The PDK used here is IHP SG13G2 with a modified .lib file: the timing, capacitance and power values were changed, while the .lef, .gds and wire RC files are unchanged. All results below are for the modified .lib, and differ from what the original PDK gives.

## config.mk

```make
export PLATFORM = ihp-sg13g2
export DESIGN_NAME = nibbler_ctrl
export DESIGN_NICKNAME = d
export VERILOG_FILES = /design/src/rtl/nibbler_ctrl.sv
export SDC_FILE = /design/constraint.sdc
export NUM_CORES = 1
export LEC_CHECK = 0
export BUFFER_PORTS_ARGS = -buffer_cell sg13g2_buf_2
export CAP_MARGIN = 40
export CORE_MARGIN = 24
export CORE_UTILIZATION = 35
export DETAILED_ROUTE_END_ITERATION = 12
export LIB_FILES = /design/modified/sg13g2_stdcell_typ_1p20V_25C.lib
export PLACE_DENSITY = 0.58
export SYNTH_ARGS = -nofsm -noshare
export SYNTH_HDL_FRONTEND = slang
export SYNTH_SLANG_ARGS = --single-unit
```

## constraint.sdc

```tcl
create_clock -name clk -period 0.9 [get_ports clk]
set_input_delay 0.045 -clock clk [delete_from_list [all_inputs] [get_ports clk]]
set_output_delay 0.045 -clock clk [all_outputs]
set_load 0.01 [all_outputs]
```

## src/rtl/nibbler_ctrl.sv

```systemverilog
// Sequencer for the 4-bit nibbler CPU: fetches one- or two-byte instructions and
// issues the datapath strobes, with free-run, halt and single-step control.
module nibbler_ctrl (
    input  logic        clk,
    input  logic        reset,
    input  logic        run,
    input  logic        step_req,
    input  logic [7:0]  program_byte,
    input  logic        c_flag,
    input  logic        z_flag,
    output logic        step_ack,
    output logic        phase,
    output logic [3:0]  instr,
    output logic [3:0]  operand,
    output logic [11:0] address_ram,
    output logic        pc_inc,
    output logic        pc_load,
    output logic        accu_we,
    output logic        flags_we,
    output logic        out_we,
    output logic        ram_we,
    output logic        ram_oe,
    output logic [1:0]  alu_op,
    output logic [1:0]  bus_sel,
    output logic        halted
);

    typedef enum logic [1:0] {StHalt, StFetch, StAddr, StExec} state_e;

    localparam logic [3:0] OpJc   = 4'h0;
    localparam logic [3:0] OpJnc  = 4'h1;
    localparam logic [3:0] OpJz   = 4'h2;
    localparam logic [3:0] OpJnz  = 4'h3;
    localparam logic [3:0] OpJmp  = 4'h4;
    localparam logic [3:0] OpCmpi = 4'h5;
    localparam logic [3:0] OpCmpm = 4'h6;
    localparam logic [3:0] OpLit  = 4'h7;
    localparam logic [3:0] OpOut  = 4'h8;
    localparam logic [3:0] OpAddi = 4'h9;
    localparam logic [3:0] OpAddm = 4'hA;
    localparam logic [3:0] OpNori = 4'hB;
    localparam logic [3:0] OpNorm = 4'hC;
    localparam logic [3:0] OpIn   = 4'hD;
    localparam logic [3:0] OpLd   = 4'hE;
    localparam logic [3:0] OpSt   = 4'hF;

    state_e     state_q, state_d;
    logic [3:0] instr_q, instr_d;
    logic [3:0] operand_q, operand_d;
    logic [7:0] addr_lo_q, addr_lo_d;
    logic       stepping_q, stepping_d;
    logic       step_prev_q, step_prev_d;
    logic       step_ack_q, step_ack_d;

    function automatic logic is_two_byte(input logic [3:0] op);
        case (op)
            OpLit, OpIn, OpOut, OpAddi, OpNori, OpCmpi: is_two_byte = 1'b0;
            default:                                    is_two_byte = 1'b1;
        endcase
    endfunction

    always_ff @(posedge clk or negedge reset) begin
        if (!reset) begin
            state_q     <= StHalt;
            instr_q     <= 4'h0;
            operand_q   <= 4'h0;
            addr_lo_q   <= 8'h00;
            stepping_q  <= 1'b0;
            step_prev_q <= 1'b0;
            step_ack_q  <= 1'b0;
        end else begin
            state_q     <= state_d;
            instr_q     <= instr_d;
            operand_q   <= operand_d;
            addr_lo_q   <= addr_lo_d;
            stepping_q  <= stepping_d;
            step_prev_q <= step_prev_d;
            step_ack_q  <= step_ack_d;
        end
    end

    always_comb begin
        state_d     = state_q;
        instr_d     = instr_q;
        operand_d   = operand_q;
        addr_lo_d   = addr_lo_q;
        stepping_d  = stepping_q;
        step_prev_d = step_req;
        step_ack_d  = 1'b0;
        case (state_q)
            StHalt: begin
                // Step edges are only looked at here, so earlier ones are dropped.
                if (run) begin
                    state_d = StFetch;
                end else if (step_req && !step_prev_q) begin
                    state_d    = StFetch;
                    stepping_d = 1'b1;
                end
            end
            StFetch: begin
                instr_d   = program_byte[7:4];
                operand_d = program_byte[3:0];
                state_d   = is_two_byte(program_byte[7:4]) ? StAddr : StExec;
            end
            StAddr: begin
                addr_lo_d = program_byte;
                state_d   = StExec;
            end
            StExec: begin
                if (run && !stepping_q) begin
                    state_d = StFetch;
                end else begin
                    state_d    = StHalt;
                    step_ack_d = stepping_q;
                    stepping_d = 1'b0;
                end
            end
            default: state_d = StHalt;
        endcase
    end

    always_comb begin
        pc_inc   = 1'b0;
        pc_load  = 1'b0;
        accu_we  = 1'b0;
        flags_we = 1'b0;
        out_we   = 1'b0;
        ram_we   = 1'b0;
        ram_oe   = 1'b0;
        alu_op   = 2'b00;
        bus_sel  = 2'b00;
        case (state_q)
            StFetch, StAddr: pc_inc = 1'b1;
            StExec: begin
                unique case (instr_q)
                    OpJc:   pc_load = c_flag;
                    OpJnc:  pc_load = ~c_flag;
                    OpJz:   pc_load = z_flag;
                    OpJnz:  pc_load = ~z_flag;
                    OpJmp:  pc_load = 1'b1;
                    OpCmpi: begin flags_we = 1'b1; alu_op = 2'b11; end
                    OpCmpm: begin flags_we = 1'b1; alu_op = 2'b11; bus_sel = 2'b01; ram_oe = 1'b1; end
                    OpLit:  accu_we = 1'b1;
                    OpOut:  begin out_we = 1'b1; bus_sel = 2'b11; end
                    OpAddi: begin accu_we = 1'b1; flags_we = 1'b1; alu_op = 2'b01; end
                    OpAddm: begin
                        accu_we = 1'b1; flags_we = 1'b1; alu_op = 2'b01;
                        bus_sel = 2'b01; ram_oe = 1'b1;
                    end
                    OpNori: begin accu_we = 1'b1; flags_we = 1'b1; alu_op = 2'b10; end
                    OpNorm: begin
                        accu_we = 1'b1; flags_we = 1'b1; alu_op = 2'b10;
                        bus_sel = 2'b01; ram_oe = 1'b1;
                    end
                    OpIn:   begin accu_we = 1'b1; bus_sel = 2'b10; end
                    OpLd:   begin accu_we = 1'b1; ram_oe = 1'b1; bus_sel = 2'b01; end
                    OpSt:   begin ram_we = 1'b1; bus_sel = 2'b11; end
                endcase
            end
            default: ;
        endcase
    end

    assign phase       = (state_q == StExec);
    assign halted      = (state_q == StHalt);
    assign step_ack    = step_ack_q;
    assign instr       = instr_q;
    assign operand     = operand_q;
    assign address_ram = {operand_q, addr_lo_q};

endmodule

```

## ihp-sg13g2_excerpts/config.mk

```make
# Some lines of ihp-sg13g2/config.mk
# The design's config.mk overrides what is set with ?=.
export DONT_USE_CELLS += \
sg13g2_lgcp_1 \
sg13g2_sighold \
sg13g2_slgcp_1 \
sg13g2_dfrbp_2
export IO_PLACER_V ?= Metal2
export IO_PLACER_H ?= Metal3
export MIN_ROUTING_LAYER    ?= Metal2
export MAX_ROUTING_LAYER    ?= Metal5
```

## ihp-sg13g2_excerpts/tech.lef

```lef
# Some lines of ihp-sg13g2/lef/sg13g2_tech.lef
LAYER Metal2
  TYPE ROUTING ;
  DIRECTION VERTICAL ;
  PITCH 0.48 ;
  WIDTH 0.20 ;
END Metal2
LAYER Metal3
  TYPE ROUTING ;
  DIRECTION HORIZONTAL ;
  PITCH 0.42 ;
  WIDTH 0.20 ;
END Metal3
LAYER Metal4
  TYPE ROUTING ;
  DIRECTION VERTICAL ;
  PITCH 0.48 ;
  WIDTH 0.20 ;
END Metal4
LAYER Metal5
  TYPE ROUTING ;
  DIRECTION HORIZONTAL ;
  PITCH 0.42 ;
  WIDTH 0.20 ;
END Metal5
# Some lines of ihp-sg13g2/lef/sg13g2_stdcell.lef
SITE CoreSite
  CLASS CORE ;
  SIZE 0.48 BY 3.78 ;
END CoreSite
```

## ihp-sg13g2_excerpts/setRC.tcl

```tcl
# Some lines of ihp-sg13g2/setRC.tcl
# kohm/um and pF/um, for estimates until the routed wires are extracted.
set_layer_rc -layer Metal2 -resistance 2.53519E-03 -capacitance 1.69121E-04
set_layer_rc -layer Metal3 -resistance 1.54329E-03 -capacitance 1.82832E-04
set_layer_rc -layer Metal4 -resistance 6.31424E-04 -capacitance 1.66454E-04
set_layer_rc -layer Metal5 -resistance 6.84051E-04 -capacitance 8.57431E-05
set_wire_rc -signal -resistance 2.07259E-03 -capacitance 1.73072E-04
set_wire_rc -clock -resistance 2.48603E-03 -capacitance 1.44812E-04
```

## ihp-sg13g2_excerpts/modified/cells.lib

```liberty
/* Modified .lib (not the original IHP SG13G2 values) */
/* An excerpt, not the whole library; the values are the modified ones that the flow read. It holds,
   for a selection of cell families, the type with the most total area after synthesis of the first
   run. Some cells of the worst setup path after layout of the first run are included. Some of that
   path's arcs have their delay table, with only the index points near the path's slews and loads.
   Of an arc's conditions, only those that set its delay on the path are kept. The other tables are
   samples, cut to their first index points. Other cells, attributes and tables are omitted. */
/* /design/modified/sg13g2_stdcell_typ_1p20V_25C.lib (modified) */
library (sg13g2_stdcell_typ_1p20V_25C) {
  delay_model : table_lookup;
  capacitive_load_unit (1,pf);
  leakage_power_unit : "1pW";
  time_unit : "1ns";
  voltage_unit : "1V";
  input_threshold_pct_fall : 50;
  input_threshold_pct_rise : 50;
  nom_voltage : 1.2;
  output_threshold_pct_fall : 50;
  output_threshold_pct_rise : 50;
  slew_lower_threshold_pct_fall : 20;
  slew_lower_threshold_pct_rise : 20;
  slew_upper_threshold_pct_fall : 80;
  slew_upper_threshold_pct_rise : 80;
  power_lut_template (POWER_7x7ds1) {
    variable_1 : input_transition_time;
    variable_2 : total_output_net_capacitance;
  }
  lu_table_template (TIMING_DELAY_7x7ds1) {
    variable_1 : input_net_transition;
    variable_2 : total_output_net_capacitance;
  }
  power_lut_template (passive_POWER_7x1ds1) {
    variable_1 : input_transition_time;
  }
  cell (sg13g2_a21oi_1) {
    area : 9.072;
    cell_leakage_power : 139.662;
    pin (Y) {
      direction : "output";
      function : "!((A1*A2)+B1)";
      max_capacitance : 0.3;
      internal_power () {
        related_pin : "B1";
        rise_power (POWER_7x7ds1) {
          index_1 ("0.0186, 0.0966, 0.174");
          index_2 ("0.001, 0.0234, 0.039");
          values ( \
            "0.0020284, 0.00243311, 0.00239577", \
            "0.00197463, 0.00220801, 0.00225145", \
            "0.00211392, 0.00213877, 0.00219259" \
          );
        }
      }
    }
    pin (A1) {
      direction : "input";
      capacitance : 0.00268239;
      rise_capacitance : 0.00265747;
      fall_capacitance : 0.00270731;
    }
    pin (A2) {
      direction : "input";
      capacitance : 0.00271405;
      rise_capacitance : 0.00275528;
      fall_capacitance : 0.00267281;
    }
    pin (B1) {
      direction : "input";
      capacitance : 0.00256168;
      rise_capacitance : 0.00262443;
      fall_capacitance : 0.00249893;
    }
  }
  cell (sg13g2_a21oi_2) {
    area : 14.5152;
    pin (Y) {
      direction : "output";
      function : "!((A1*A2)+B1)";
      max_capacitance : 0.6;
      timing () {
        related_pin : "A2";
        timing_sense : negative_unate;
        timing_type : combinational;
        cell_rise (TIMING_DELAY_7x7ds1) {
          index_1 ("0.0186, 0.0966");
          index_2 ("0.001, 0.0468");
          values ( \
            "0.0642542, 0.234011", \
            "0.0989712, 0.275759" \
          );
        }
      }
    }
    pin (A1) {
      direction : "input";
      capacitance : 0.00517361;
      rise_capacitance : 0.00512472;
      fall_capacitance : 0.00522248;
    }
    pin (A2) {
      direction : "input";
      capacitance : 0.00541145;
      rise_capacitance : 0.00549251;
      fall_capacitance : 0.00533039;
    }
    pin (B1) {
      direction : "input";
      capacitance : 0.0050197;
      rise_capacitance : 0.00514567;
      fall_capacitance : 0.00489372;
    }
  }
  cell (sg13g2_and2_1) {
    area : 9.072;
    cell_leakage_power : 152.747;
    pin (X) {
      direction : "output";
      function : "(A*B)";
      max_capacitance : 0.3;
      timing () {
        related_pin : "A";
        timing_sense : positive_unate;
        timing_type : combinational;
        cell_rise (TIMING_DELAY_7x7ds1) {
          index_1 ("0.0186, 0.0966");
          index_2 ("0.001, 0.0234");
          values ( \
            "0.0457453, 0.0932066", \
            "0.0679562, 0.116089" \
          );
        }
      }
    }
    pin (A) {
      direction : "input";
      capacitance : 0.00200862;
      rise_capacitance : 0.00201005;
      fall_capacitance : 0.00200718;
    }
    pin (B) {
      direction : "input";
      capacitance : 0.00200353;
      rise_capacitance : 0.00204571;
      fall_capacitance : 0.00196136;
    }
  }
  cell (sg13g2_buf_1) {
    area : 7.2576;
    pin (X) {
      direction : "output";
      function : "A";
      max_capacitance : 0.3;
      timing () {
        related_pin : "A";
        timing_sense : positive_unate;
        timing_type : combinational;
        cell_rise (TIMING_DELAY_7x7ds1) {
          index_1 ("0.0186, 0.0966, 0.174");
          index_2 ("0.001, 0.0234");
          values ( \
            "0.057156, 0.132612", \
            "0.0954204, 0.171612", \
            "0.119356, 0.196396" \
          );
        }
      }
    }
    pin (A) {
      direction : "input";
      capacitance : 0.00239919;
      rise_capacitance : 0.00243029;
      fall_capacitance : 0.00236809;
    }
  }
  cell (sg13g2_buf_8) {
    area : 23.5872;
    cell_leakage_power : 1205.28;
    pin (X) {
      direction : "output";
      function : "A";
      max_capacitance : 2.4;
    }
    pin (A) {
      direction : "input";
      capacitance : 0.00907973;
      rise_capacitance : 0.00923138;
      fall_capacitance : 0.00892808;
    }
  }
  cell (sg13g2_dfrbpq_1) {
    area : 48.9888;
    cell_leakage_power : 847.457;
    pin (Q) {
      direction : "output";
      function : "IQ";
      max_capacitance : 0.3;
    }
    pin (CLK) {
      direction : "input";
      capacitance : 0.00210496;
      rise_capacitance : 0.00225671;
      fall_capacitance : 0.00192791;
      internal_power () {
        rise_power (passive_POWER_7x1ds1) {
          index_1 ("0.0186, 0.0966");
          values ( \
            "0.0125934, 0.012153" \
          );
        }
      }
    }
    pin (D) {
      direction : "input";
      capacitance : 0.00107891;
      rise_capacitance : 0.00107124;
      fall_capacitance : 0.00108659;
    }
    pin (RESET_B) {
      direction : "input";
      capacitance : 0.00386586;
      rise_capacitance : 0.00387341;
      fall_capacitance : 0.00385957;
    }
    ff (IQ,IQN) {
      clear : "RESET_B'";
      clocked_on : "CLK";
      next_state : "D";
    }
  }
  cell (sg13g2_dfrbpq_2) {
    area : 50.8032;
    pin (Q) {
      direction : "output";
      function : "IQ";
      max_capacitance : 0.6;
      timing () {
        related_pin : "CLK";
        timing_sense : non_unate;
        timing_type : rising_edge;
        cell_rise (TIMING_DELAY_7x7ds1) {
          index_1 ("0.0186, 0.0966, 0.174");
          index_2 ("0.001, 0.0468");
          values ( \
            "0.154081, 0.220105", \
            "0.188626, 0.254642", \
            "0.212258, 0.27826" \
          );
        }
      }
    }
    pin (CLK) {
      direction : "input";
      capacitance : 0.00211209;
      rise_capacitance : 0.00226409;
      fall_capacitance : 0.00193474;
    }
    pin (D) {
      direction : "input";
      capacitance : 0.00108169;
      rise_capacitance : 0.00107413;
      fall_capacitance : 0.00108926;
    }
    pin (RESET_B) {
      direction : "input";
      capacitance : 0.00389935;
      rise_capacitance : 0.00390722;
      fall_capacitance : 0.00389279;
    }
    ff (IQ,IQN) {
      clear : "RESET_B'";
      clocked_on : "CLK";
      next_state : "D";
    }
  }
  cell (sg13g2_inv_1) {
    area : 5.4432;
    cell_leakage_power : 88.2045;
    pin (Y) {
      direction : "output";
      function : "!(A)";
      max_capacitance : 0.3;
      timing () {
        related_pin : "A";
        timing_sense : negative_unate;
        timing_type : combinational;
        cell_rise (TIMING_DELAY_7x7ds1) {
          index_1 ("0.0186, 0.0966");
          index_2 ("0.001, 0.0234, 0.039");
          values ( \
            "0.0201534, 0.083199, 0.125574", \
            "0.0390367, 0.124831, 0.168895" \
          );
        }
      }
    }
    pin (A) {
      direction : "input";
      capacitance : 0.00237998;
      rise_capacitance : 0.00242294;
      fall_capacitance : 0.00233704;
    }
  }
  cell (sg13g2_mux2_1) {
    area : 18.144;
    cell_leakage_power : 561.653;
    pin (X) {
      direction : "output";
      function : "(!S*A0)+(S*A1)";
      max_capacitance : 0.3;
      timing () {
        related_pin : "A0";
        timing_sense : positive_unate;
        timing_type : combinational;
        cell_rise (TIMING_DELAY_7x7ds1) {
          index_1 ("0.0186, 0.0966, 0.174");
          index_2 ("0.001, 0.0234");
          values ( \
            "0.0816506, 0.154637", \
            "0.118354, 0.191684", \
            "0.14333, 0.217583" \
          );
        }
      }
      internal_power () {
        related_pin : "S";
        rise_power (POWER_7x7ds1) {
          index_1 ("0.0186, 0.0966");
          index_2 ("0.001, 0.0234, 0.039");
          values ( \
            "0.00626297, 0.00652559, 0.00654456", \
            "0.00619995, 0.00644924, 0.00648954" \
          );
        }
      }
    }
    pin (A0) {
      direction : "input";
      capacitance : 0.00266933;
      rise_capacitance : 0.00271009;
      fall_capacitance : 0.00262856;
    }
    pin (A1) {
      direction : "input";
      capacitance : 0.00276923;
      rise_capacitance : 0.00280982;
      fall_capacitance : 0.00272863;
    }
    pin (S) {
      direction : "input";
      capacitance : 0.0048483;
      rise_capacitance : 0.00489273;
      fall_capacitance : 0.00480387;
    }
  }
  cell (sg13g2_nand2b_1) {
    area : 9.072;
    cell_leakage_power : 203.216;
    pin (Y) {
      direction : "output";
      function : "!(!A_N*B)";
      max_capacitance : 0.3;
    }
    pin (A_N) {
      direction : "input";
      capacitance : 0.00183859;
      rise_capacitance : 0.00186312;
      fall_capacitance : 0.00181405;
    }
    pin (B) {
      direction : "input";
      capacitance : 0.0024808;
      rise_capacitance : 0.00257784;
      fall_capacitance : 0.00238377;
    }
  }
  cell (sg13g2_nand3b_1) {
    area : 12.7008;
    pin (Y) {
      direction : "output";
      function : "!(!A_N*B*C)";
      max_capacitance : 0.3;
      timing () {
        related_pin : "C";
        timing_sense : negative_unate;
        timing_type : combinational;
        cell_fall (TIMING_DELAY_7x7ds1) {
          index_1 ("0.0186, 0.0966");
          index_2 ("0.001, 0.0234");
          values ( \
            "0.0602347, 0.196311", \
            "0.0852217, 0.226951" \
          );
        }
      }
    }
    pin (A_N) {
      direction : "input";
      capacitance : 0.0018225;
      rise_capacitance : 0.00184707;
      fall_capacitance : 0.00179792;
    }
    pin (B) {
      direction : "input";
      capacitance : 0.00243793;
      rise_capacitance : 0.00252461;
      fall_capacitance : 0.00235125;
    }
    pin (C) {
      direction : "input";
      capacitance : 0.00245167;
      rise_capacitance : 0.00255114;
      fall_capacitance : 0.00235219;
    }
  }
  cell (sg13g2_nor2_1) {
    area : 7.2576;
    cell_leakage_power : 155.896;
    pin (Y) {
      direction : "output";
      function : "!(A+B)";
      max_capacitance : 0.3;
      timing () {
        related_pin : "A";
        timing_sense : negative_unate;
        timing_type : combinational;
        cell_rise (TIMING_DELAY_7x7ds1) {
          index_1 ("0.0186, 0.0966");
          index_2 ("0.001, 0.0234");
          values ( \
            "0.0356557, 0.146979", \
            "0.055769, 0.173434" \
          );
        }
      }
    }
    pin (A) {
      direction : "input";
      capacitance : 0.00319271;
      rise_capacitance : 0.00316279;
      fall_capacitance : 0.00322264;
    }
    pin (B) {
      direction : "input";
      capacitance : 0.00306501;
      rise_capacitance : 0.00314241;
      fall_capacitance : 0.00298761;
    }
  }
  cell (sg13g2_o21ai_1) {
    area : 9.072;
    cell_leakage_power : 169.698;
    pin (Y) {
      direction : "output";
      function : "!((A1+A2)*B1)";
      max_capacitance : 0.3;
      timing () {
        related_pin : "A1";
        timing_sense : negative_unate;
        timing_type : combinational;
        cell_rise (TIMING_DELAY_7x7ds1) {
          index_1 ("0.0186, 0.0966");
          index_2 ("0.001, 0.0234, 0.039");
          values ( \
            "0.0681783, 0.2281, 0.337604", \
            "0.0972553, 0.261153, 0.370945" \
          );
        }
      }
    }
    pin (A1) {
      direction : "input";
      capacitance : 0.00296696;
      rise_capacitance : 0.00304848;
      fall_capacitance : 0.00288545;
    }
    pin (A2) {
      direction : "input";
      capacitance : 0.00293973;
      rise_capacitance : 0.00310424;
      fall_capacitance : 0.00277522;
    }
    pin (B1) {
      direction : "input";
      capacitance : 0.00282447;
      rise_capacitance : 0.00290367;
      fall_capacitance : 0.00274528;
    }
  }
  cell (sg13g2_or2_1) {
    area : 9.072;
    cell_leakage_power : 187.279;
    pin (X) {
      direction : "output";
      function : "(A+B)";
      max_capacitance : 0.3;
      timing () {
        related_pin : "A";
        timing_sense : positive_unate;
        timing_type : combinational;
        cell_rise (TIMING_DELAY_7x7ds1) {
          index_1 ("0.0186, 0.0966, 0.174");
          index_2 ("0.001, 0.0234");
          values ( \
            "0.069331, 0.150479", \
            "0.115042, 0.196834", \
            "0.144521, 0.227383" \
          );
        }
      }
    }
    pin (A) {
      direction : "input";
      capacitance : 0.00187625;
      rise_capacitance : 0.00186907;
      fall_capacitance : 0.00188342;
    }
    pin (B) {
      direction : "input";
      capacitance : 0.00174581;
      rise_capacitance : 0.00178521;
      fall_capacitance : 0.00170641;
    }
  }
  cell (sg13g2_xor2_1) {
    area : 14.5152;
    cell_leakage_power : 253.199;
    pin (X) {
      direction : "output";
      function : "(A^B)";
      max_capacitance : 0.3;
      timing () {
        related_pin : "A";
        timing_sense : positive_unate;
        timing_type : combinational;
        when : "!B";
        cell_rise (TIMING_DELAY_7x7ds1) {
          index_1 ("0.0186, 0.0966");
          index_2 ("0.001, 0.0234");
          values ( \
            "0.0553133, 0.158343", \
            "0.0837005, 0.186208" \
          );
        }
      }
    }
    pin (A) {
      direction : "input";
      capacitance : 0.00419405;
      rise_capacitance : 0.00424396;
      fall_capacitance : 0.00414412;
    }
    pin (B) {
      direction : "input";
      capacitance : 0.003749;
      rise_capacitance : 0.00380824;
      fall_capacitance : 0.00368975;
    }
  }
}
```

The following results are with the modified .lib, not the original.
* Word-level counts from Yosys, hierarchy flattened *
Index checks and enable logic that the tools add are counted.
W data, S select, Z words.

storage, ports and cells
  latch bits = 0
  register bits after elaboration = 21
  output and inout bits = 34
  bits in read-only memories = 0
  bits in writable memories = 0
  bits of input ports = 14
  logic and storage cells = 84
  memories = 0

operators by class
  muxes and demuxes = 30
  shift-type cells = 0
  divide/modulo/power cells = 0
  reduce and logical (&&, ||, !) cells = 17
  bitwise gates (word level) = 2
  $lt $le $gt $ge = 0
  $add $sub $neg = 0
  equal/unequal tests = 28
  multipliers = 0

operators by type and width
  operator              number
  $eq A4 B4 Y1 const B  12
  $eq A4 B3 Y1 const B  6
  $mux W1               21
  $pmux W2 S3           2
  $reduce_or A6 Y1      2
  $reduce_or A2 Y1      5
  $eq A4 B2 Y1 const B  2
  $mux W2               4
  $pmux W2 S4           1
  $reduce_or A7 Y1      1
  $pmux W1 S5           1
  $eq A2 B2 Y1 const B  2
  $eq A4 B1 Y1 const B  1
  $logic_not A4 Y1      1
  $ne A2 B2 Y1 const B  2
  $reduce_and A4 Y1     1
  $reduce_or A4 Y1      1
  $ne A3 B2 Y1 const B  1
  $eq A2 B1 Y1 const B  1
  $logic_and A1 B1 Y1   2
  $logic_not A1 Y1      2
  $logic_not A2 Y1      1
  $ne A2 B1 Y1 const B  1
  $not A1 Y1            2
  other kinds (2)       2

* Depth between registers and ports, before layout *
Gate-level depths: netlist of the first run.

  depth in word-level cells = 6
  mapped depth = 4
  mapped depth without buffers = 4

* Worst setup path before layout of the first run *
OpenSTA, ideal clock, no wires.

  kind = register -> output
  from = reg instr_q[1] (netlist: instr[1])
  to = out pc_load
  data required time = 0.855 ns
  arrival = 0.679 ns
  setup slack = 0.176 ns
  buffers on the path = 1
  stages on the path, launching flop included = 5
  path through = dfrbpq_1 -> buf_16 -> nor2b_1 -> or4_1 -> a21oi_1

between the ends
  word-level cells in the longest chain between the ends = 3
  elaborated cells on any way between the ends = 7
  those cells by class = eq/ne (4); mux (2); reduce/logical (1)

ends and longest elaborated chain
  element                                     line  RTL
  start: declaration                          48    logic [3:0] instr_q, instr_d;
  start signal: assignment                    73    instr_q <= instr_d;
  $eq A4 B3 Y1, or another cell as far along  135   unique case (instr_q)
  $pmux W1 S5 (*)                             135
  $mux W1 (*)                                 132   case (state_q)
  end: declaration                            17    output logic pc_load,

Mark *: on every way between the ends. The rest lies on a longest branch, timed or not.

* Final worst setup path of the first run *
  from = reg instr_q[0] (netlist: instr[0])
  to = out alu_op[1]

between the ends
  word-level cells in the longest chain between the ends = 4
  elaborated cells on any way between the ends = 11
  those cells by class = eq/ne (6); mux (2); reduce/logical (3)

ends and longest elaborated chain
  element                                              line  RTL
  $eq A4 B3 Y1 / $eq A4 B4 Y1 (equally long branches)  135
  $reduce_or A2 Y1 (no source line)                    --
  $pmux W2 S3 (*)                                      135
  $mux W2 (*)                                          132
  end: declaration                                     23    output logic [1:0] alu_op,

Marked as above.

* Use of the excerpt's cells after synthesis of the first run *
instances and area
  cell type         number  area (µm²)
  dfrbpq_1          21      1028.8
  mux2_1            16      290.3
  a21oi_1           7       63.5
  and2_1            6       54.4
  nor2_1            7       50.8
  buf_8             2       47.2
  nand2b_1          5       45.4
  o21ai_1           5       45.4
  buf_1             4       29.0
  xor2_1            2       29.0
  nand3b_1          2       25.4
  or2_1             2       18.1
  inv_1             2       10.9
  other types (16)  29      328.3
  all cells         110     2066.5

* Cell delays on the worst setup path of the routed design of the first run *
Loads are pin plus wire capacitance. Wire resistance can move a delay away from a plain table lookup.

start of the path
  kind = register -> output
  launch clock arrival = 0.2089 ns

arcs
  cell type  timing arc  edges         wire delay to the input (ns)  input slew (ns)  load capacitance (pF)  arc delay (ns)
  dfrbpq_2   CLK to Q    rise to rise  0.0000                        0.0409           0.0323                 0.2089
  buf_1      A to X      rise to rise  0.0003                        0.0701           0.0045                 0.0942
  xor2_1     A to X      rise to rise  0.0000                        0.0341           0.0101                 0.1028
  nand3b_1   C to Y      rise to fall  0.0001                        0.0831           0.0077                 0.1231
  a21oi_2    A2 to Y     fall to rise  0.0001                        0.0900           0.0063                 0.1163
  buf_2      A to X      rise to rise  0.0001                        0.0734           0.0133                 0.1166

end of the path
  arrival = 0.9717 ns
  data required time = 0.8550 ns
  setup slack = -0.1167 ns

The following results are with the modified .lib, not the original.
==> results.sh, run 1 <==
export IMPL_start_util=0.375
export IMPL_worst_slew_pin_transition_ns=0.205
export IMPL_fin_area_sq_um=2830
export IMPL_design_core_area_sq_um=5520
export IMPL_postRouteWirelength_microns=4660
export IMPL_worstPathArrival_ns=0.97
export IMPL_diodes=0
export IMPL_avgViaCountPerCell=5.33
export IMPL_rows=19
export IMPL_global_route_usage_total=0.0394
export IMPL_grt_antenna_before_repair=0
export IMPL_synth_lib_cells_used_distinct=29
export IMPL_max_slew_margin_rel=0.918
export IMPL_wl_per_cell_microns=25.2
export IMPL_worst_hold_path_type="input pin to register"
export IMPL_grtUsagemetal2=0.0925
export IMPL_run_status="finished, violations left"
export IMPL_most_used_layer_global_route="Metal2"
export IMPL_multiInputGateArea_sq_um=911
export IMPL_synth_avg_cell_area_sq_um=18.8
export IMPL_post_layout_net_count=198
export IMPL_num_io_pins=48
export IMPL_failed_checks="negative setup slack"
export IMPL_finalCritPeriodShare=1.13
export IMPL_tapCellCount=0
export IMPL_dp_hpwl_microns=3680
export IMPL_kind_of_launch_point_of_the_worst_setup_path="register"
export IMPL_drive_gt1_frac=0.443
export IMPL_cts_made_buffers=5
export IMPL_post_route_drc_count=0
export IMPL_tritoncts_clock_tree="done"
export IMPL_clkSlewWorstSetupHoldPaths_ns=0.04
export IMPL_drt_antenna_violating_nets=0
export IMPL_setup_ws_ns=-0.117
export IMPL_seq_area_frac_synth=0.498
export IMPL_crit_path_max_fanout=7
export IMPL_clock_root_cell="buf_4"
export IMPL_globalRoute_totalOverflow=0
export IMPL_leakagePower_nw=353
export IMPL_p_per_area_nw_per_um2=1690
export IMPL_max_fanout_violation_count=0
export IMPL_total_die_area_sq_um=15600
export IMPL_synth_to_layout_area_growth_pct=36.9
export IMPL_clock_tree_buffer_depth=2
export IMPL_setup_viol=9
export IMPL_globalRoutemetal3Util=0.0677
export IMPL_initialDrtViolationCount=24
export IMPL_clkSinkCount=21
export IMPL_die_h_microns=125
export IMPL_maxClockFrequency_mhz=984
export IMPL_required_ns=0.85
export IMPL_synth_warning_count=1
export IMPL_grt_max_degree=9
export IMPL_finalSetupTns_ns=-0.502
export IMPL_period_needed_ns=1.02
export IMPL_drv_slew=0
export IMPL_firstDrtPassIters=3
export IMPL_mostFrequentLayoutCells="buf_2, buf_1, mux2_1, dfrbpq_1, nor2_1"
export IMPL_first_global_vias=1053
export IMPL_floorplan_die_width_microns=125
export IMPL_finalHoldViolations=0
export IMPL_layout_core_utilization=0.513
export IMPL_ir_worst_vdd_v=0.0132
export IMPL_netlist_instances=110
export IMPL_end_kind="output port"
export IMPL_worst_clock_skew_ns=0.00437
export IMPL_replace_congestion=0.529
export IMPL_ctsHtreeMaxLevel=2
export IMPL_critical_path_class="register to output port"
export IMPL_holdWs_ns=0.0419
export IMPL_postSynthNetCount=124
export IMPL_mostFrequentLayoutCell="buf_2"
export IMPL_synth_area_sq_um=2070
export IMPL_grt_first_pass_wirelength_microns=6800
export IMPL_io_buffers=47
export IMPL_grt_use_metal4=0
export IMPL_cap_viol_max_count=0
export IMPL_placed_area_sq_um=2460
export IMPL_seqCellArea_sq_um=1040
export IMPL_detailroute_via_count=986
export IMPL_rsz0062_at_grt="true"
export IMPL_worst_skew_pair_late_latency_ns=0.21
export IMPL_fillers=314
export IMPL_synth_seq_cells=21
-- logic make-up (layout without fill, tap and decap cells) --
family | Yosys count | after routing | synth area share
multiplexers | 16 | 16 | 0.140
flip-flops | 21 | 21 | 0.498
XOR/XNOR | 2 | 2 | 0.0140
AO/OA/AOI/OAI | 15 | 15 | 0.0702
buffers and inverters | 13 | 88 | 0.0860
AND/OR/NAND/NOR | 43 | 43 | 0.191
-- sequential cells by signal, summed over array words and instances, names as in the netlist --
name and count:
state_q 2, instr 4, operand 4, addr_lo_q 8, step_prev_q 1, step_ack 1
stepping_q 1
-- routing by layer --
layer   wire length, microns  share of wire
Metal2                  2400           0.51
Metal3                  2240           0.48
Metal4                    31         0.0066
Metal5                     0              0
-- repair_timing --
action,4_1_cts,5_1_grt
setup endpoints to repair,11,12
pin swaps,4,6
hold buffers,1,0
hold endpoints to repair,1,0
setup buffers,8,9
resized for setup,12,17
-- cell type report --
cell class | count | share of cell area
timing repair buffer | 77 | 0.271
sequential | 21 | 0.368
clock inverter | 3 | 0.00577
inverter | 3 | 0.00770
multi-input combinational | 76 | 0.322
clock buffer | 5 | 0.0257
-- worst paths after layout --
check                                     start  slack (ns)           end  depth (start not counted)
worst max-delay path                   instr[0]       -0.12     alu_op[1]                          5
worst min-delay path            program_byte[1]        0.04  addr_lo_q[1]                          2
worst max register to register       state_q[1]        0.08    state_q[0]                          4
worst min register to register       stepping_q        0.26      step_ack                          1
max in group asynchronous                 reset        0.57      instr[0]                          2
min in group asynchronous                 reset        0.05    state_q[1]                          1
-- metrics by stage --
stage                     total power, mW  cells  worst slack [ns]
after floorplan                      3.48    110             0.176
after global placement               4.07    159            0.0469
after detailed placement             4.11    159            0.0445
after CTS                            4.58    176            -0.117
after global routing                 5.13    185            -0.215
final                                4.79    185            -0.117
-- synthesized netlist by cell type --
library cell   n  area (sq um)
dfrbpq_1      21          1030
mux2_1        16           290
a21oi_1        7          63.5
nor2_1         7          50.8
and2_1         6          54.4
nand2_1        5          36.3
nand2b_1       5          45.4
nor2b_1        5          45.4
o21ai_1        5          45.4
buf_1          4          29.0
nor3_1         3          27.2
a22oi_1        2          21.7
buf_4          2          29.0
buf_8          2          47.2
inv_1          2          10.9
nand3_1        2          18.1
nand3b_1       2          25.4
or2_1          2          18.1
xor2_1         2          29.0
a221oi_1       1          14.5
and3_1         1          12.7
buf_16         1          45.4
buf_2          1          9.07
inv_2          1          7.26
nand2_2        1          10.9
nand2b_2       1          14.5
nand4_1        1          10.9
nor4_1         1          10.9
or4_1          1          14.5
-- worst max-delay path, stage by stage, from the launching register on --
cell and delay (ns):
dfrbpq_2 0.21, buf_1 0.09, xor2_1 0.10, nand3b_1 0.12
a21oi_2 0.12, buf_2 0.12
-- report_power, final --
group / switching (mW) / internal (mW) / total, mW
Clock: 0.170 / 0.161 / 0.331
Combinational: 0.995 / 1.05 / 2.05
Sequential: 0.256 / 2.16 / 2.41
Note: power is estimated with default switching activity, not from simulation.
==> inputs of run 2 (changes only) <==
- CORE_MARGIN: 24 -> 17
The following results are with the modified .lib, not the original.
==> run 2 against run 1 <==
  * The flow still finishes with violations (negative setup slack)
  * Flip-flop and latch count did not move
  * Worst hold slack got worse by 0.0058 ns
  * Sequential share of layout area grew 0.84 points
  * Critical path type unchanged
==> results.sh, run 2 (synthesis gave the netlist of run 1 again) <==
export IMPL_maxClockFrequency_mhz=1020
export IMPL_power_mw=4.72
export IMPL_num_io_pins=48
export IMPL_worstPathArrival_ns=0.93
export IMPL_replace_congestion=0.525
export IMPL_drt_antenna_violating_nets=0
export IMPL_setup_viol=9
export IMPL_run_status="finished, violations left"
export IMPL_largest_register="addr_lo_q"
export IMPL_failed_checks="negative setup slack"
export IMPL_dp_hpwl_microns=3410
export IMPL_cap_viol_max_count=0
export IMPL_crit_path_max_fanout=7
export IMPL_grt_antenna_before_repair=0
export IMPL_detailroute_via_count=933
export IMPL_worst_hold_path_type="input pin to register"
export IMPL_initialDrtViolationCount=67
export IMPL_end_kind="output port"
export IMPL_timing_reg2reg_worst_path_depth=4
export IMPL_floorplan_die_width_microns=111
export IMPL_worst_slew_pin_transition_ns=0.220
export IMPL_total_die_area_sq_um=12300
export IMPL_holdWs_ns=0.0362
export IMPL_rr_startpoint="state_q[1]"
export IMPL_worst_skew_pair_late_latency_ns=0.22
export IMPL_clock_root_cell="buf_4"
export IMPL_clock_tree_buffer_depth=2
export IMPL_drv_slew=0
export IMPL_max_fanout_violation_count=0
export IMPL_diodes=0
export IMPL_max_slew_margin_rel=0.912
export IMPL_period_needed_ns=0.976
export IMPL_avgViaCountPerCell=5.33
export IMPL_cts_made_buffers=5
export IMPL_post_route_drc_count=0
export IMPL_worst_clock_skew_ns=0.00355
export IMPL_first_global_vias=986
export IMPL_rsz0062_at_grt="true"
export IMPL_io_buffers=47
export IMPL_start_util=0.377
export IMPL_grt_max_degree=9
export IMPL_fillers=323
export IMPL_clkSlewWorstSetupHoldPaths_ns=0.05
export IMPL_post_layout_net_count=188
export IMPL_firstDrtPassIters=4
export IMPL_kind_of_launch_point_of_the_worst_setup_path="register"
export IMPL_grt_first_pass_wirelength_microns=6670
export IMPL_finalHoldViolations=0
export IMPL_tritoncts_clock_tree="done"
export IMPL_crit_end="pc_load"
export IMPL_reg2reg_to="state_q[0]"
export IMPL_critPathLaunch="instr[1]"
export IMPL_drive_gt1_frac=0.451
export IMPL_globalRoute_totalOverflow=0
export IMPL_p_per_area_nw_per_um2=1710
export IMPL_largest_register_ffs=8
export IMPL_wl_per_cell_microns=24.7
export IMPL_postRouteWirelength_microns=4310
export IMPL_required_ns=0.85
export IMPL_rrSetupSlack_ns=0.10
export IMPL_die_h_microns=111
export IMPL_clkSinkCount=21
export IMPL_leakagePower_nw=354
export IMPL_mostFrequentLayoutCells="buf_2, mux2_1, dfrbpq_1, buf_1, buf_8"
export IMPL_ctsHtreeMaxLevel=2
export IMPL_ir_worst_vdd_v=0.0115
export IMPL_rows=19
export IMPL_synth_to_layout_area_growth_pct=33.8
export IMPL_global_route_usage_total=0.0495
export IMPL_critical_path_class="register to output port"
export IMPL_mostFrequentLayoutCell="buf_2"
export IMPL_design_core_area_sq_um=5480
export IMPL_setup_ws_ns=-0.0764
export IMPL_tapCellCount=0
export IMPL_finalCritPeriodShare=1.08
[run 2: worst min-delay path by stage]
stage	from	end	slack (ns)	depth (start not counted)
after floorplan	step_req	step_prev_q	0.07	0
after global placement	step_req	step_prev_q	0.15	1
after detailed placement	step_req	step_prev_q	0.15	1
after CTS	program_byte[3]	operand[3]	0.03	2
after global routing	program_byte[2]	operand[2]	0.02	2
final	program_byte[3]	operand[3]	0.04	2
[run 2: critical path, stage by stage, from the launching register on]
cell      delay (ns)
dfrbpq_2        0.21
and2_1          0.06
or4_1           0.25
a21oi_2         0.08
buf_2           0.11
[run 2: final cells by class]
type	instances	area, sq um	area share
Clock buffer	5	72.6	0.0262
Clock inverter	3	16.3	0.00591
Inverter	3	18.1	0.00656
Multi-Input combinational cell	76	904	0.327
Sequential cell	21	1040	0.376
Timing Repair Buffer	67	715	0.259
[run 2: timing repair]
action | 4_1_cts | 5_1_grt
hold buffers | 1 | 0
setup buffers | 2 | 3
endpoints found under the setup margin | 11 | 12
gates resized for setup | 18 | 13
pin swaps | 7 | 10
endpoints found under the hold margin | 1 | 0
[run 2: layer usage]
| layer | track usage | vias to the layer above | wire length [microns] |
|---|---|---|---|
| Metal1 | - | 524 | - |
| Metal2 | 0.126 | 405 | 2390 |
| Metal3 | 0.0781 | 4 | 1890 |
| Metal4 | 0 | 0 | 28 |
| Metal5 | 0 | - | 0 |
[run 2: metrics by stage]
step	utilization	setup slack [ns]	std cells	instance area, sq um	TNS, ns
2_1_floorplan	-	0.176	110	2070	0
3_3_place_gp	0.445	0.101	161	2440	0
3_5_place_dp	0.445	0.0827	161	2440	0
4_1_cts	0.483	-0.0664	172	2650	-0.366
5_1_grt	0.504	-0.149	175	2770	-1.11
6_report	0.504	-0.0764	175	2770	-0.366
[run 2: power by group]
group,total (mW),internal [mW],switching (mW)
Clock,0.336,0.161,0.175
Sequential,2.44,2.16,0.278
Combinational,1.95,1.03,0.922
==> inputs of run 3 (changes only) <==
- CORE_UTILIZATION: 35 -> 50
- PLACE_DENSITY: 0.58 -> 0.79
The following results are with the modified .lib, not the original.
==> run 3 against run 2 <==
  * The flow still finishes with violations (negative setup slack)
  * Flip-flop and latch count did not move
  * Fmax shrank 11%
  * Sequential power barely moved
  * Non-clock buffer count up 15
  * Sequential share of layout area shrank 1.6 points
  * Total power rose by 3.7%
  * Critical path type unchanged
  * Critical endpoint is now flags_we
==> results.sh, run 3 (synthesis gave the netlist of run 1 again) <==
export IMPL_mostFrequentLayoutCell="buf_2"
export IMPL_end_kind="output port"
export IMPL_drv_slew=0
export IMPL_failed_checks="negative setup slack"
export IMPL_setup_ws_ns=-0.193
export IMPL_rsz0062_at_grt="true"
export IMPL_rows=16
export IMPL_drt_antenna_violating_nets=0
export IMPL_run_status="finished, violations left"
export IMPL_worstPathArrival_ns=1.05
export IMPL_floorplan_die_width_microns=98.3
export IMPL_detailroute_via_count=1070
export IMPL_critical_path_top_delay_family="compound AO/OA/AOI/OAI gates"
export IMPL_worst_skew_pair_late_latency_ns=0.22
export IMPL_firstDrtPassIters=4
export IMPL_clock_tree_buffer_depth=2
export IMPL_p_per_area_nw_per_um2=1700
export IMPL_clkSinkCount=21
export IMPL_largest_register_ffs=8
export IMPL_design_core_area_sq_um=3860
export IMPL_postRouteWirelength_microns=4770
export IMPL_wl_metal4_microns=73
export IMPL_clock_root_cell="buf_2"
export IMPL_avgViaCountPerCell=5.63
export IMPL_num_io_pins=48
export IMPL_ir_worst_vdd_v=0.0139
export IMPL_place_detailed_instances=162
export IMPL_worst_hold_path_type="input pin to register"
export IMPL_max_slew_margin_rel=0.919
export IMPL_post_route_drc_count=0
export IMPL_critical_path_class="register to output port"
export IMPL_kind_of_launch_point_of_the_worst_setup_path="register"
export IMPL_mostFrequentLayoutCells="buf_2, buf_1, mux2_1, dfrbpq_1, buf_8"
export IMPL_worst_clock_skew_ns=0.00397
export IMPL_power_mw=4.90
export IMPL_layoutNonFillerInstCount=190
export IMPL_finalHoldViolations=0
export IMPL_dp_hpwl_microns=3440
export IMPL_maxClockFrequency_mhz=915
export IMPL_drive_gt1_frac=0.447
export IMPL_first_global_vias=1063
export IMPL_initialDrtViolationCount=61
export IMPL_total_die_area_sq_um=9660
export IMPL_post_layout_net_count=203
export IMPL_replace_congestion=0.549
export IMPL_diodes=0
export IMPL_largest_register="addr_lo_q"
export IMPL_setup_viol=9
export IMPL_grt_antenna_before_repair=0
export IMPL_critical_path_slowest_cell="dfrbpq_2"
export IMPL_holdWs_ns=0.0301
export IMPL_timing_critical_path_buf_inv=2
export IMPL_wl_per_cell_microns=25.1
export IMPL_critPathMaxStageDelay_ns=0.20
export IMPL_finalCritPeriodShare=1.21
export IMPL_max_fanout_violation_count=0
export IMPL_global_route_usage_total=0.0669
export IMPL_cts_made_buffers=5
export IMPL_crit_path_max_fanout=8
export IMPL_leakagePower_nw=155
export IMPL_globalRoute_totalOverflow=0
export IMPL_tapCellCount=0
export IMPL_period_needed_ns=1.09
export IMPL_finalSetupTns_ns=-0.859
export IMPL_grt_first_pass_wirelength_microns=6920
export IMPL_synth_to_layout_area_growth_pct=39.6
export IMPL_grt_max_degree=9
export IMPL_path_cells="buf_8 > o21ai_1 > nand3_1 > o21ai_1 > buf_2"
export IMPL_dr_wl_metal3_microns=1870
export IMPL_die_h_microns=98.3
export IMPL_worst_slew_pin_transition_ns=0.203
export IMPL_clkSlewWorstSetupHoldPaths_ns=0.07
export IMPL_metal2Wirelength_microns=2830
export IMPL_ctsHtreeMaxLevel=2
export IMPL_start_util=0.535
export IMPL_cpMostUsedCell="o21ai_1"
export IMPL_required_ns=0.85
export IMPL_tritoncts_clock_tree="done"
export IMPL_io_buffers=47
export IMPL_cap_viol_max_count=0
[run 3: changes by cell type in the layout (fill, tap and decap cells not counted), sizes merged]
cell	delta
buf	+15
[run 3: what timing repair did]
item,4_1_cts,5_1_grt
endpoints found under the hold margin,1,0
gates cloned,0,0
gates resized for setup,18,19
hold buffers,1,0
endpoints found under the setup margin,11,12
setup buffers,8,12
pin swaps,5,8
[run 3: final timing paths]
check	slack (ns)	to	startpoint	depth (start not counted)
worst max register to register	0.04	state_q[0]	state_q[0]	5
max in group asynchronous	0.58	addr_lo_q[1]	reset	2
worst max-delay path	-0.19	flags_we	instr[1]	5
worst min-delay path	0.03	operand[3]	program_byte[3]	2
min in group asynchronous	0.04	addr_lo_q[4]	reset	1
worst min register to register	0.27	step_ack	stepping_q	1
[run 3: routing by layer]
layer	vias to the layer above	global-route usage	part of all wire
Metal4	0	0	0.015
Metal1	552	-	-
Metal5	-	0	0
Metal3	21	0.0952	0.39
Metal2	497	0.184	0.59
[run 3: power breakdown]
group / internal (mW) / switching (mW)
clock: 0.0918 / 0.170
combinational: 1.15 / 1.08
sequential: 2.15 / 0.257
total: 3.39 / 1.51
[run 3: per-stage QoR]
step                      utilization  area [sq um]  setup WS, ns
after global routing            0.747          2880        -0.267
after CTS                       0.696          2690        -0.119
after detailed placement        0.638          2460        0.0604
after floorplan                     -          2070         0.176
final                           0.747          2880        -0.193
after global placement          0.638          2460        0.0907
[run 3: layout make-up]
type	instances	area, sq um
clock buffer	5	45.4
clock inverter	3	16.3
fill	179	976
inverter	3	18.1
multi-input combinational	76	916
sequential	21	1040
timing repair buffer	82	849
